## src/rtl/operand_entry.sv

```systemverilog
// Operand/opcode entry stage: debounces four push-buttons into single-cycle events,
// shifts switch chunks into operands A/B, and latches the opcode with a start strobe.
module operand_entry #(
  parameter int WIDTH     = 32,
  parameter int CHUNK     = 2,
  parameter int DB_CYCLES = 1000000
) (
  input  logic             clk,
  input  logic             rst,
  input  logic             btn_A,
  input  logic             btn_B,
  input  logic             btn_F,
  input  logic             btn_clr,
  input  logic [CHUNK-1:0] in,
  input  logic [3:0]       OP,
  output logic [WIDTH-1:0] opa,
  output logic [WIDTH-1:0] opb,
  output logic [3:0]       op_code,
  output logic             start,
  output logic [4:0]       a_cnt,
  output logic [4:0]       b_cnt,
  output logic             a_full,
  output logic             b_full
);

  localparam int             NCHUNK  = WIDTH / CHUNK;
  localparam int             DBW     = (DB_CYCLES > 1) ? $clog2(DB_CYCLES) : 1;
  localparam logic [4:0]     FULL    = 5'(NCHUNK);
  localparam logic [DBW-1:0] DB_LAST = DBW'(DB_CYCLES - 1);

  logic [3:0] btn_raw;
  logic [3:0] press;

  assign btn_raw = {btn_clr, btn_F, btn_B, btn_A};

  // One debouncer per button; only the settled rising edge yields an event.
  generate
    for (genvar gi = 0; gi < 4; gi++) begin : g_db
      logic [1:0]     sync_q;
      logic [DBW-1:0] cnt_q, cnt_d;
      logic           stable_q, stable_d;
      logic           stable_dly_q;
      logic           press_q;

      always_comb begin
        cnt_d    = '0;
        stable_d = stable_q;
        if (sync_q[1] != stable_q) begin
          if (cnt_q == DB_LAST) begin
            stable_d = sync_q[1];
          end else begin
            cnt_d = cnt_q + 1'b1;
          end
        end
      end

      always_ff @(posedge clk or posedge rst) begin
        if (rst) begin
          sync_q       <= '0;
          cnt_q        <= '0;
          stable_q     <= 1'b0;
          stable_dly_q <= 1'b0;
          press_q      <= 1'b0;
        end else begin
          sync_q       <= {sync_q[0], btn_raw[gi]};
          cnt_q        <= cnt_d;
          stable_q     <= stable_d;
          stable_dly_q <= stable_q;
          press_q      <= stable_q & ~stable_dly_q;
        end
      end

      assign press[gi] = press_q;
    end
  endgenerate

  logic             clr_evt, a_evt, b_evt, f_evt;
  logic [WIDTH-1:0] opa_q, opa_d, opb_q, opb_d;
  logic [4:0]       a_cnt_q, a_cnt_d, b_cnt_q, b_cnt_d;
  logic [3:0]       op_code_q, op_code_d;
  logic             start_q, start_d;

  // Clear wins over any coincident event.
  assign clr_evt = press[3];
  assign a_evt   = press[0] & ~clr_evt;
  assign b_evt   = press[1] & ~clr_evt;
  assign f_evt   = press[2] & ~clr_evt;

  always_comb begin
    opa_d     = opa_q;
    opb_d     = opb_q;
    a_cnt_d   = a_cnt_q;
    b_cnt_d   = b_cnt_q;
    op_code_d = op_code_q;
    start_d   = f_evt;
    if (clr_evt) begin
      opa_d     = '0;
      opb_d     = '0;
      a_cnt_d   = '0;
      b_cnt_d   = '0;
      op_code_d = '0;
    end else begin
      if (a_evt) begin
        opa_d   = {opa_q[WIDTH-CHUNK-1:0], in};
        a_cnt_d = (a_cnt_q == FULL) ? FULL : a_cnt_q + 5'd1;
      end
      if (b_evt) begin
        opb_d   = {opb_q[WIDTH-CHUNK-1:0], in};
        b_cnt_d = (b_cnt_q == FULL) ? FULL : b_cnt_q + 5'd1;
      end
      if (f_evt) begin
        op_code_d = OP;
      end
    end
  end

  always_ff @(posedge clk or posedge rst) begin
    if (rst) begin
      opa_q     <= '0;
      opb_q     <= '0;
      a_cnt_q   <= '0;
      b_cnt_q   <= '0;
      op_code_q <= '0;
      start_q   <= 1'b0;
    end else begin
      opa_q     <= opa_d;
      opb_q     <= opb_d;
      a_cnt_q   <= a_cnt_d;
      b_cnt_q   <= b_cnt_d;
      op_code_q <= op_code_d;
      start_q   <= start_d;
    end
  end

  assign opa     = opa_q;
  assign opb     = opb_q;
  assign a_cnt   = a_cnt_q;
  assign b_cnt   = b_cnt_q;
  assign op_code = op_code_q;
  assign start   = start_q;
  assign a_full  = (a_cnt_q == FULL);
  assign b_full  = (b_cnt_q == FULL);

endmodule

```

## config.mk

```make
export PLATFORM = ihp-sg13g2
export DESIGN_NAME = operand_entry
export DESIGN_NICKNAME = d
export VERILOG_FILES = /design/src/rtl/operand_entry.sv
export SDC_FILE = /design/constraint.sdc
export NUM_CORES = 1
export LEC_CHECK = 0
export ABC_CLOCK_PERIOD_IN_PS = 5100
export BUFFER_PORTS_ARGS = -buffer_cell sg13g2_buf_4
export CAP_MARGIN = 20
export CORE_MARGIN = 22
export CORE_UTILIZATION = 40
export DETAILED_ROUTE_END_ITERATION = 10
export SETUP_SLACK_MARGIN = 0.02
export SYNTH_ARGS = -nofsm -noshare
export SYNTH_HDL_FRONTEND = slang
export SYNTH_SLANG_ARGS = --single-unit
```

## constraint.sdc

```tcl
create_clock -name clk -period 5.1 [get_ports clk]
set_clock_uncertainty 0.05 [all_clocks]
set_input_delay 0.255 -clock clk [delete_from_list [all_inputs] [get_ports clk]]
set_output_delay 0.255 -clock clk [all_outputs]
set_load 0.05 [all_outputs]
```

# After elaboration in Yosys (flattened, before gate mapping)

Index checks and enable logic that the tools add are counted.

Register bits after elaboration: 179
Input port bits: 12
Output and inout bits: 81
Logic and storage cells: 81

$add $sub $neg: 6
Equality and inequality tests: 10
Multiplexer cells: 20
Bitwise operators: 12
Reduce and logical (&&, ||, !) cells: 7

Operators by type and width:

| operator                | number |
|---|---|
| $mux W20                | 8 |
| $mux W32                | 4 |
| $add A20 B1 Y20 const B | 4 |
| $eq A20 B20 Y1 const B  | 4 |
| $mux W5                 | 6 |
| $add A5 B1 Y5 const B   | 2 |
| $eq A5 B5 Y1 const B    | 2 |
| $mux W4                 | 2 |
| $reduce_and A2 Y1       | 4 |
| $and A1 B1 Y1           | 7 |
| $reduce_bool A2 Y1      | 3 |
| $not A1 Y1              | 5 |
| $ne A1 B1 Y1            | 4 |

# Depth between registers and ports, before layout

Gate-level depths: netlist of run 1.

Word-level depth: 4
Depth in mapped cells: 7
Mapped depth without buffers: 4

# Least setup slack after synthesis of run 1

No wires, ideal clock.

Kind: flip-flop to flip-flop
Start: register g_db[0].cnt_q[0]
End: register g_db[0].cnt_q[19]
Setup time: 123 ps
Data arrival time: 936 ps
Required time: 4927 ps
Path slack: 3991 ps
Stages on the path, launching flop included: 8
Path buffers: 3
Period minus slack after synthesis: 1109 ps
Path through: dfrbpq_1 buf_4 nand4_1 buf_2 or4_1 buf_2 or3_1 a21oi_1

Longest elaborated chain between the ends: 3
Elaborated cells between the ends (all ways): 4
Classes of those cells: add/sub (1); eq/ne (1); mux (2)

RTL lines:

| what                                                     | line   | source |
|---|---|---|
| start, declared                                          | 40     | `logic [DBW-1:0] cnt_q, cnt_d;` |
| start signal, assigned                                   | 66     | `cnt_q <= cnt_d;` |
| $add A20 B1 Y20 / $eq A20 B20 Y1 (equally long branches) | 52, 49 |  |
| $mux W20 *                                               | 49     | `if (cnt_q == DB_LAST) begin` |
| $mux W20 *                                               | 48     | `if (sync_q[1] != stable_q) begin` |
| via g_db[0].cnt_d[19]                                    | 40     |  |

Mark *: on every way through the listed nets, which the timed path passes. The rest lies on a longest branch.
A chain may end at the register's enable or synchronous reset.

# Worst setup path in the final report of run 1

Start: register g_db[3].cnt_q[0]
End: register g_db[3].cnt_q[18]

Longest elaborated chain between the ends: 3
Elaborated cells between the ends (all ways): 4
Classes of those cells: add/sub (1); eq/ne (1); mux (2)

RTL lines:

| what                                                     | line |
|---|---|
| start, declared                                          | 40 |
| start signal, assigned                                   | 66 |
| $add A20 B1 Y20 / $eq A20 B20 Y1 (equally long branches) | 52, 49 |
| $mux W20 *                                               | 49 |
| $mux W20 *                                               | 48 |
| via g_db[3].cnt_d[18]                                    | 40 |

Marked as above.

==> key figures, run 1 <==
Synthesis
  – Syn Area/Cell: 18.1 um2
  – Simple-gate share of the synthesized area: 0.228
  – Register bit count reported by yosys: 179
  – Synth Instances: 824
  – Sequential area share after synthesis: 0.589
  – Main combinational cell family by area after synthesis: simple AND/OR/NAND/NOR gates
  – Synth cell types: 30
  – Xor/xnor share of the synthesized area: 0.0741
  – Post-synthesis mux area share: 0.00609
  – Post-synthesis compound-gate area fraction: 0.0606
  – Synthesized area: 0.0149 mm2
  – Yosys warning count: 1
  – Synth Net Count: around 840

Drt
  – Via count: roughly 6000
  – WL final: 24.8 mm
  – Routed len/inst: 25.0 um
  – DRC viols: 0
  – Via density: just over 6
  – First DRT Iteration DRCs: ~270
  – DRT Pass-1 Iters: 4
  – Routed Antenna Nets: 0

Critical path
  – Startpoint Class: flip-flop
  – Slowest stage delay, CP: 0.37 ns
  – CP max-delay cell: nor4_2
  – Crit path cell chain: nand4_1, nor4_2, nand3_1, mux2_1
  – CP delay by family, top: simple AND/OR/NAND/NOR gates
  – Crit path kind: reg2reg
  – Slack of the worst reg-to-reg path: 3.67 ns
  – CP arrival: approximately 1.6 ns
  – CP bufs+invs: 0
  – Crit path capture type: flip-flop
  – Req. time, crit path: 5.30 ns
  – Max FO, Critical Path: 7

Cells and area
  – # diodes: 0
  – Fillers: between 2000 and 2500
  – Most common cell after layout, fill and taps aside: dfrbpq_1
  – Share of layout cells above drive strength 1: 0.145
  – Area growth syn-to-layout: 20.1%
  – Final Cell Area: 0.0179 mm2
  – Storage cell area: slightly below 0.009 mm2
  – Multi-input logic area: 0.00549 mm2
  – Most frequent cells in the layout: 179 x dfrbpq_1, 96 x nand2_1, 92 x buf_4
  – Nets@finish: 992

Power
  – Gate power share: 0.013
  – Sw power: 0.000486 W
  – Sw frac: 0.145
  – Leakage: ~1300 nW
  – Seq pwr share: 0.571
  – Power Internal: between 0.002 and 0.003 W
  – VDD IR max: 3.11 mV
  – Design Power: 0.00334 W
  – PwrDens: 187 mW/mm2
  – Clk network pwr share: 0.416

Timing
  – Setup violators final: 0
  – Max-slew violations: 0
  – TNS Setup: 0 ns
  – Achievable Freq: 698 MHz
  – Minimum clock period: 1.43 ns
  – Final worst slack: 3.67 ns
  – RSZ-0062 raised after global routing: false
  – Worst slew pin tran: 0.422 ns
  – Fin. Hold Viols: 0
  – Max-fanout violation count: 1
  – Hold Worst Slack: 0.0221 ns
  – Final period utilization: 0.281
  – Max_slew headroom: 0.832

Clocking
  – CTS tree: done
  – H-tree lvl count: 5
  – TritonCTS Buffers: 49
  – Clock Root Buffer: buf_8
  – Clock sink count: 179
  – CTS max path bufs: 3
  – Clock-pin slew on the worst setup and hold paths: roughly 0.030 ns
  – Clock Latency Late Sink: 0.37 ns

Placed design
  – Pre-CTS setup slack: 3.35 ns
  – RePlAce Congestion: ~0.48
  – Post-DP HPWL: 18.1 mm
  – I/O Buffers: 92
  – Area post-placement: around 0.016 mm2

Flow run
  – Total of max-cap violations: 0

GRT
  – Initial antenna violation count: 0
  – All-layer global routing usage: 0.0596
  – Total gr overflow: 0
  – Largest net degree at the start of global routing: 17
  – Vias in the first global route: 6134
  – First-pass GRT wire length: 39.6 mm

Floorplan
  – Io pins: 93
  – Tap Count: 0
  – Die area: 0.0561 mm2
  – Total core area: 0.0364 mm2
  – Die Wd: approximately 240 um
  – Vert. Die Dim: around 240 um
  – Cell Rows: 50
  – Starting density of the core: 0.409

Min path
  – Worst min-delay path category: in2reg

Outcome
  – Violated checks: fanout limit
  – Status: complete, but fails checks
[registers in the layout, indices dropped and copies added, names as in the netlist]
signal	flops
g_db.press_q	3
g_db.stable_dly_q	4
opb	32
opa	32
g_db.sync_q	8
g_db.cnt_q	80
b_cnt	5
start	1
op_code	4
a_cnt	5
g_db.stable_q	4
clr_evt	1
[worst paths after layout]
check	startpoint	to	cells past startpoint
worst max-delay path	g_db[3].cnt_q[0]	g_db[3].cnt_q[18]	4
worst min-delay path	in[0]	opa[0]	3
worst max register to register	g_db[3].cnt_q[0]	g_db[3].cnt_q[18]	4
worst min register to register	g_db[2].sync_q[0]	g_db[2].sync_q[1]	0
max in group asynchronous	rst	opb[27]	7
min in group asynchronous	rst	g_db[1].cnt_q[18]	2
[layout make-up]
type	count	share of cell area
Sequential cell	179	0.490
Multi-Input combinational cell	564	0.307
Timing Repair Buffer	169	0.109
Clock buffer	49	0.0841
Inverter	17	0.00518
Clock inverter	13	0.00396
[cells by family (layout without fill, tap and decap cells)]
| group | Yosys count | count (layout) |
|---|---|---|
| DFF | 179 | 179 |
| xor gates and xnor gates | 76 | 76 |
| buffers and inverters | 81 | 248 |
| and+or+nand+nor | 386 | 386 |
| AOI/OAI and AO/OA | 97 | 97 |
| muxes | 5 | 5 |
[stage by stage]
stage | utilization | std cells
after floorplan | - | 824
after global placement | 0.445 | 922
after detailed placement | 0.445 | 922
after CTS | 0.491 | 990
after global routing | 0.492 | 991
final | 0.492 | 991
[worst min-delay path, stage by stage]
cell and delay, ns:
buf_4 0.06, nand2_1 0.03, a21oi_1 0.05
[what timing repair did]
action | 4_1_cts | 5_1_grt
endpoints found under the setup margin | 0 | 0
setup buffers | 0 | 0
hold endpoints to repair | 6 | 1
gates resized for setup | 0 | 0
hold buffers | 6 | 1
[power groups by stage]
stage / clock (W) / sequential, W / combinational (W)
after global placement: 0 / 0.00192 / 0.0000417
after detailed placement: 0 / 0.00192 / 0.0000421
final: 0.00139 / 0.00191 / 0.0000448
after global routing: 0.00147 / 0.00191 / 0.0000499
after CTS: 0.00141 / 0.00191 / 0.0000454
after floorplan: 0 / 0.00194 / 0.0000281
[metal layers]
| layer | up-vias | track usage | wire length, um |
|---|---|---|---|
| Metal2 | 2716 | 0.156 | 14100 |
| Metal1 | 3217 | - | - |
| Metal3 | 55 | 0.0895 | 10400 |
| Metal5 | - | 0 | 0 |
| Metal4 | 0 | 0 | 327 |
[Yosys cell counts]
library cell | count | area (um2)
a21o_1 | 3 | 38.1
a21oi_1 | 80 | 726
a221oi_1 | 2 | 29.0
and2_1 | 7 | 63.5
and3_1 | 1 | 12.7
and4_1 | 6 | 87.1
buf_1 | 48 | 348
buf_2 | 10 | 90.7
buf_4 | 4 | 58.1
buf_8 | 2 | 47.2
dfrbpq_1 | 179 | 8770
inv_1 | 17 | 92.5
mux2_1 | 5 | 90.7
nand2_1 | 96 | 697
nand2b_1 | 78 | 708
nand3_1 | 21 | 191
nand3b_1 | 2 | 25.4
nand4_1 | 26 | 283
nor2_1 | 87 | 631
nor2b_1 | 6 | 54.4
nor3_1 | 15 | 136
nor4_1 | 23 | 250
nor4_2 | 2 | 43.5
o21ai_1 | 12 | 109
or2_1 | 2 | 18.1
or3_1 | 7 | 88.9
or3_2 | 1 | 14.5
or4_1 | 6 | 87.1
xnor2_1 | 54 | 784
xor2_1 | 22 | 319
Power figures use the tool's default switching activity.
==> run 2: changes to the inputs <==
--- a/config.mk
+++ b/config.mk
@@ -5,7 +5,7 @@
 export SDC_FILE = /design/constraint.sdc
 export NUM_CORES = 1
 export LEC_CHECK = 0
-export ABC_CLOCK_PERIOD_IN_PS = 5100
+export ABC_CLOCK_PERIOD_IN_PS = 1400
 export BUFFER_PORTS_ARGS = -buffer_cell sg13g2_buf_4
 export CAP_MARGIN = 20
 export CORE_MARGIN = 22
==> constraint.sdc (replaced) <==
create_clock -name clk -period 1.4 [get_ports clk]
set_clock_uncertainty 0.05 [all_clocks]
set_input_delay 0.07 -clock clk [delete_from_list [all_inputs] [get_ports clk]]
set_output_delay 0.07 -clock clk [all_outputs]
set_load 0.05 [all_outputs]
==> run 2 against run 1 <==
Net effect:
- the flow still finishes with violations (fanout limit)
- sequential cell count stayed put
- hold slack gained 0.095 ns
- largest power group unchanged
- routed wire length is 1.9% lower
- die area unchanged
- clock power rose to 3.6 times the previous value
- critical path type unchanged
- highest routed layer unchanged
- combinational power rose to 4.0 times the previous value
- register-to-register slack worse by 3.5 ns
- utilization increased by 0.70 points
- final cell count is 2.4% higher
- worst setup slack got worse by 3.5 ns
- global-route usage shrank 0.052 points
- cell area is 1.4% higher
==> key figures, run 2 (synthesis results as in run 1) <==
Clocking
  – TritonCTS Buffers: about 50
  – Clock Latency Late Sink: about 0.37 ns
  – H-tree lvl count: 5
  – Clock Root Buffer: buf_8
  – Post-cts resize count: 0
  – Clock sink count: around 180
  – Clock-pin slew on the worst setup and hold paths: 0.03 ns
  – CTS tree: done
  – CTS max path bufs: 3

Cells and area
  – Max FFs per register: 80
  – Fin util: 0.499
  – # diodes: 0
  – Share of layout cells above drive strength 1: 0.153
  – Most flop-heavy register: g_db.cnt_q
  – Nets@finish: about 1000
  – Most frequent cells in the layout: 179 x dfrbpq_1, 96 x nand2_1, 93 x buf_4
  – Area growth syn-to-layout: 21.8%
  – Most common cell after layout, fill and taps aside: dfrbpq_1

Outcome
  – Status: complete, but fails checks
  – Violated checks: fanout limit

Drt
  – Via density: 5.92
  – Via count: 6010
  – DRC viols: 0
  – WL final: 24.4 mm
  – Routed len/inst: 24.0 um
  – DRT Pass-1 Iters: 4
  – First DRT Iteration DRCs: 276
  – Routed Antenna Nets: 0

Timing
  – Setup violators final: 0
  – Fin. Hold Viols: 0
  – Max_slew headroom: 0.874
  – TNS Setup: 0 ns
  – Worst slew pin tran: approximately 0.32 ns
  – Minimum clock period: roughly 1.3 ns
  – Max-slew violations: 0
  – Max-fanout violation count: 1
  – Achievable Freq: 784 MHz
  – Final period utilization: 0.911
  – RSZ-0062 raised after global routing: false

Power
  – VDD IR max: 10.0 mV
  – Power Internal: 0.0104 W
  – Gate power share: 0.015
  – Design Power: 0.0122 W
  – Seq pwr share: 0.572
  – Clk network pwr share: 0.414
  – PwrDens: 670 mW/mm2
  – Sw frac: 0.143
  – Sw power: 0.00174 W
  – Leakage: 1260 nW

GRT
  – Total gr overflow: 0
  – All-layer global routing usage: 0.0590
  – Initial antenna violation count: 0
  – First-pass GRT wire length: 39.2 mm
  – Vias in the first global route: 6323
  – Largest net degree at the start of global routing: 17

Critical path
  – Req. time, crit path: approximately 1.6 ns
  – Critical Path End: g_db[3].cnt_q[18]
  – Startpoint Class: flip-flop
  – Max FO, Critical Path: 6
  – Slack of the worst reg-to-reg path: 0.12 ns
  – R2r endpoint: g_db[3].cnt_q[18]
  – Depth of the worst register-to-register path: 4
  – Crit path capture type: flip-flop
  – Crit path kind: reg2reg
  – CP startpoint: g_db[3].cnt_q[7]
  – Reg-to-Reg Start: g_db[3].cnt_q[7]
  – CP arrival: 1.48 ns

Min path
  – Worst hold path depth: 2
  – Worst min-delay path category: in2reg

Floorplan
  – Vert. Die Dim: 237 um
  – Io pins: 93
  – Cell Rows: 50
  – Tap Count: 0
  – Total core area: 0.0364 mm2
  – Die area: 0.0561 mm2
  – Starting density of the core: 0.409
  – Die Wd: 237 um

Placed design
  – Post-DP HPWL: ~18 mm
  – I/O Buffers: 92
  – RePlAce Congestion: 0.477

Flow run
  – Total of max-cap violations: 0
-- run 2: cell count changes in the layout (fill, tap and decap cells not counted) --
| cell | previous run | this run |
|---|---|---|
| buf_4 | 92 | 93 |
| inv_1 | 30 | 29 |
| buf_2 | 0 | 8 |
| dlygate4sd3_1 | 7 | 11 |
| inv_4 | 0 | 1 |
| buf_1 | 70 | 80 |
| buf_8 | 33 | 34 |
-- run 2: worst min-delay path by stage --
stage | start | endpoint | slack (ns)
floorplan | btn_A | g_db[0].sync_q[0] | 0.05
global placement | btn_clr | g_db[3].sync_q[0] | 0.11
detailed placement | btn_clr | g_db[3].sync_q[0] | 0.11
CTS | btn_F | g_db[2].sync_q[0] | 0.09
global route | btn_F | g_db[2].sync_q[0] | 0.08
finish | btn_A | g_db[0].sync_q[0] | 0.12
-- run 2: timing repair --
item	4_1_cts	5_1_grt
setup endpoints to repair	0	1
hold endpoints to repair	15	0
hold buffers	11	0
setup buffers	0	1
-- run 2: layout make-up --
type / instances / area [um2]
Fill cell: 2056 / 18200
Timing Repair Buffer: 193 / 2210
Clock inverter: 13 / 70.8
Clock buffer: 49 / 1500
Sequential cell: 179 / 8770
Multi-Input combinational cell: 564 / 5490
Inverter: 17 / 98.0
-- run 2: per-stage QoR --
step           hold WS [ns]  area [um2]  setup slack, ns  std cells
2_1_floorplan        0.0522       14900            0.288        824
3_3_place_gp          0.112       16400            0.205        941
3_5_place_dp          0.112       16400            0.167        941
4_1_cts              0.0877       18100            0.120       1014
5_1_grt              0.0839       18100           0.0656       1015
6_report              0.117       18100            0.124       1015
-- run 2: power groups by stage --
stage | logic [W] | registers (W) | clock network, W
finish | 0.000181 | 0.00695 | 0.00503
detailed placement | 0.000165 | 0.00701 | 0
CTS | 0.000186 | 0.00695 | 0.00511
global route | 0.000202 | 0.00695 | 0.00533
global placement | 0.000166 | 0.00700 | 0
floorplan | 0.000103 | 0.00700 | 0
-- run 2: per-layer routing --
metal   up-vias  track usage  routed length (um)
Metal1     3252            -                   -
Metal2     2706        0.151               13400
Metal3       52       0.0909               10600
Metal4        0      0.00126                 337
Metal5        -            0                   0
-- run 2: worst max-delay path, stage by stage (launching register included) --
cell,delay (ns)
dfrbpq_1,0.24
nand4_1,0.23
nor4_2,0.33
nand3_1,0.16
mux2_1,0.15
==> run 3: changes to the inputs <==
--- a/config.mk
+++ b/config.mk
@@ -11,6 +11,7 @@
 export CORE_MARGIN = 22
 export CORE_UTILIZATION = 40
 export DETAILED_ROUTE_END_ITERATION = 10
+export RECOVER_POWER = 50
 export SETUP_SLACK_MARGIN = 0.02
 export SYNTH_ARGS = -nofsm -noshare
 export SYNTH_HDL_FRONTEND = slang
==> run 3 against run 2 <==
Net effect:
- the run still ends with fanout limit unresolved
- clock power barely moved
- sequential power about the same
- critical path depth unchanged
- register-to-register slack is essentially flat
- utilization down 0.55 points
- largest cell class unchanged
==> key figures, run 3 (synthesis results as in run 1) <==
Outcome
  – Status: complete, but fails checks
  – Violated checks: fanout limit

Critical path
  – Max FO, Critical Path: 6
  – Crit path capture type: flip-flop
  – R2r endpoint: g_db[3].cnt_q[18]
  – Depth of the worst register-to-register path: 4
  – Req. time, crit path: around 1.6 ns
  – Reg-to-Reg Start: g_db[3].cnt_q[7]
  – CP arrival: between 1 and 1.5 ns
  – Crit path kind: reg2reg
  – Startpoint Class: flip-flop
  – Slack of the worst reg-to-reg path: roughly 0.12 ns

Power
  – Leakage: 1260 nW
  – Clk network pwr share: 0.414
  – Sw frac: 0.143
  – Gate power share: 0.014
  – Power Internal: between 0.01 and 0.015 W
  – Sw power: 0.00173 W
  – VDD IR max: 10.0 mV
  – Design Power: roughly 0.012 W
  – PwrDens: just under 700 mW/mm2
  – Seq pwr share: 0.572

Cells and area
  – Share of layout cells above drive strength 1: 0.118
  – # diodes: 0
  – Most flop-heavy register: g_db.cnt_q
  – Fillers: 2077
  – Multi-input logic area: 0.00549 mm2
  – Most common cell after layout, fill and taps aside: dfrbpq_1
  – Area growth syn-to-layout: 20.4%
  – Non-filler cells, final: around 1000
  – Max FFs per register: 80
  – Nets@finish: approximately 1000
  – Most frequent cells in the layout: 179 x dfrbpq_1, 110 x buf_1, 96 x nand2_1
  – Storage cell area: 0.00877 mm2
  – Fin util: 0.493

Drt
  – Metal3 routed WL: 10.5 mm
  – Routed Antenna Nets: 0
  – Metal4 WL: 401 um
  – Via count: 6014
  – DRC viols: 0
  – Routed len/inst: 24.0 um
  – Metal2 wire length: approximately 13 mm
  – DRT Pass-1 Iters: 4
  – WL final: 24.3 mm
  – Via density: around 5.9
  – First DRT Iteration DRCs: 276

Floorplan
  – Die Wd: 237 um
  – Starting density of the core: 0.409
  – Die area: 0.0561 mm2
  – Cell Rows: 50
  – Total core area: 0.0364 mm2
  – Io pins: 93
  – Tap Count: 0
  – Vert. Die Dim: 237 um

GRT
  – First-pass GRT wire length: between 30 and 40 mm
  – Total gr overflow: 0
  – Vias in the first global route: 6323
  – All-layer global routing usage: 0.0590
  – Initial antenna violation count: 0
  – Largest net degree at the start of global routing: 17

Placed design
  – I/O Buffers: 92
  – RePlAce Congestion: between 0.4 and 0.5
  – Post-DP HPWL: 18.0 mm
  – Placed Instances: 941

Timing
  – Minimum clock period: 1.28 ns
  – Setup violators final: 0
  – Worst slew pin tran: 0.315 ns
  – Final period utilization: 0.913
  – TNS Setup: 0 ns
  – RSZ-0062 raised after global routing: false
  – Fin. Hold Viols: 0
  – Max_slew headroom: 0.874
  – Max-fanout violation count: 1
  – Max-slew violations: 0
  – Achievable Freq: between 700 and 800 MHz

Flow run
  – Total of max-cap violations: 0

Clocking
  – Clock-pin slew on the worst setup and hold paths: 0.03 ns
  – CTS max path bufs: 3
  – CTS tree: done
  – Clock Root Buffer: buf_8
  – Clock Latency Late Sink: 0.37 ns
  – Clock sink count: 179
  – TritonCTS Buffers: 49
  – H-tree lvl count: 5

Min path
  – Worst min-delay path category: reg2reg
  – Hold EP: g_db[3].sync_q[1]
  – Worst hold path depth: 0
  – Hold Path Origin: g_db[3].sync_q[0]
==> run 3: cell types whose count changed in the layout (fill, tap and decap cells not counted), moves of 4 or more <==
| cell | previous run | this run |
|---|---|---|
| buf_1 | 80 | 110 |
| buf_4 | 93 | 66 |
| dlygate4sd2_1 | 0 | 4 |
| buf_2 | 8 | 2 |
==> run 3: through the flow <==
step	cell area, um2	hold slack [ns]	setup slack [ns]
final	17900	0.141	0.122
after global routing	17900	0.150	0.0595
after CTS	18100	0.0877	0.120
after detailed placement	16400	0.112	0.167
after global placement	16400	0.112	0.205
after floorplan	14900	0.0522	0.288
==> run 3: metal layers <==
metal | track usage | share of wire | vias up
Metal1 | - | - | 3253
Metal2 | 0.151 | 0.55 | 2696
Metal3 | 0.0909 | 0.43 | 65
Metal4 | 0.00126 | 0.016 | 0
Metal5 | 0 | 0 | -
==> run 3: power by group through the flow <==
stage	Sequential (W)	Combinational [W]	Clock, W
2_1_floorplan	0.00700	0.000103	0
3_3_place_gp	0.00700	0.000166	0
3_5_place_dp	0.00701	0.000165	0
4_1_cts	0.00695	0.000186	0.00511
5_1_grt	0.00694	0.000195	0.00533
6_report	0.00695	0.000173	0.00502
==> run 3: timing repair <==
action                     4_1_cts  5_1_grt
setup buffers                    0        1
hold endpoints to repair        15        0
hold buffers                    11        0
setup endpoints to repair        0        1
gates resized for setup          0        0
==> run 3: layout make-up <==
| cell class | count | area share |
|---|---|---|
| sequential | 179 | 0.489 |
| multi-input combinational | 564 | 0.306 |
| timing repair buffer | 193 | 0.112 |
| clock buffer | 49 | 0.0839 |
| inverter | 17 | 0.00516 |
| clock inverter | 13 | 0.00395 |
==> run 3: how the worst max path moves through the flow <==
| stage | from | slack, ns | cells past startpoint | to |
|---|---|---|---|---|
| global route | rst | 0.06 | 6 | opa[22] |
| detailed placement | g_db[3].cnt_q[5] | 0.17 | 4 | g_db[3].cnt_q[18] |
| floorplan | rst | 0.29 | 1 | a_cnt[0] |
| global placement | g_db[3].cnt_q[0] | 0.21 | 6 | g_db[3].cnt_q[9] |
| CTS | g_db[1].cnt_q[0] | 0.12 | 6 | g_db[1].cnt_q[14] |
| finish | g_db[3].cnt_q[7] | 0.12 | 4 | g_db[3].cnt_q[18] |
==> run 3: worst max-delay path, stage by stage (launching register included) <==
cell      delay [ns]
dfrbpq_1        0.24
nand4_1         0.23
nor4_2          0.32
nand3_1         0.16
mux2_1          0.15
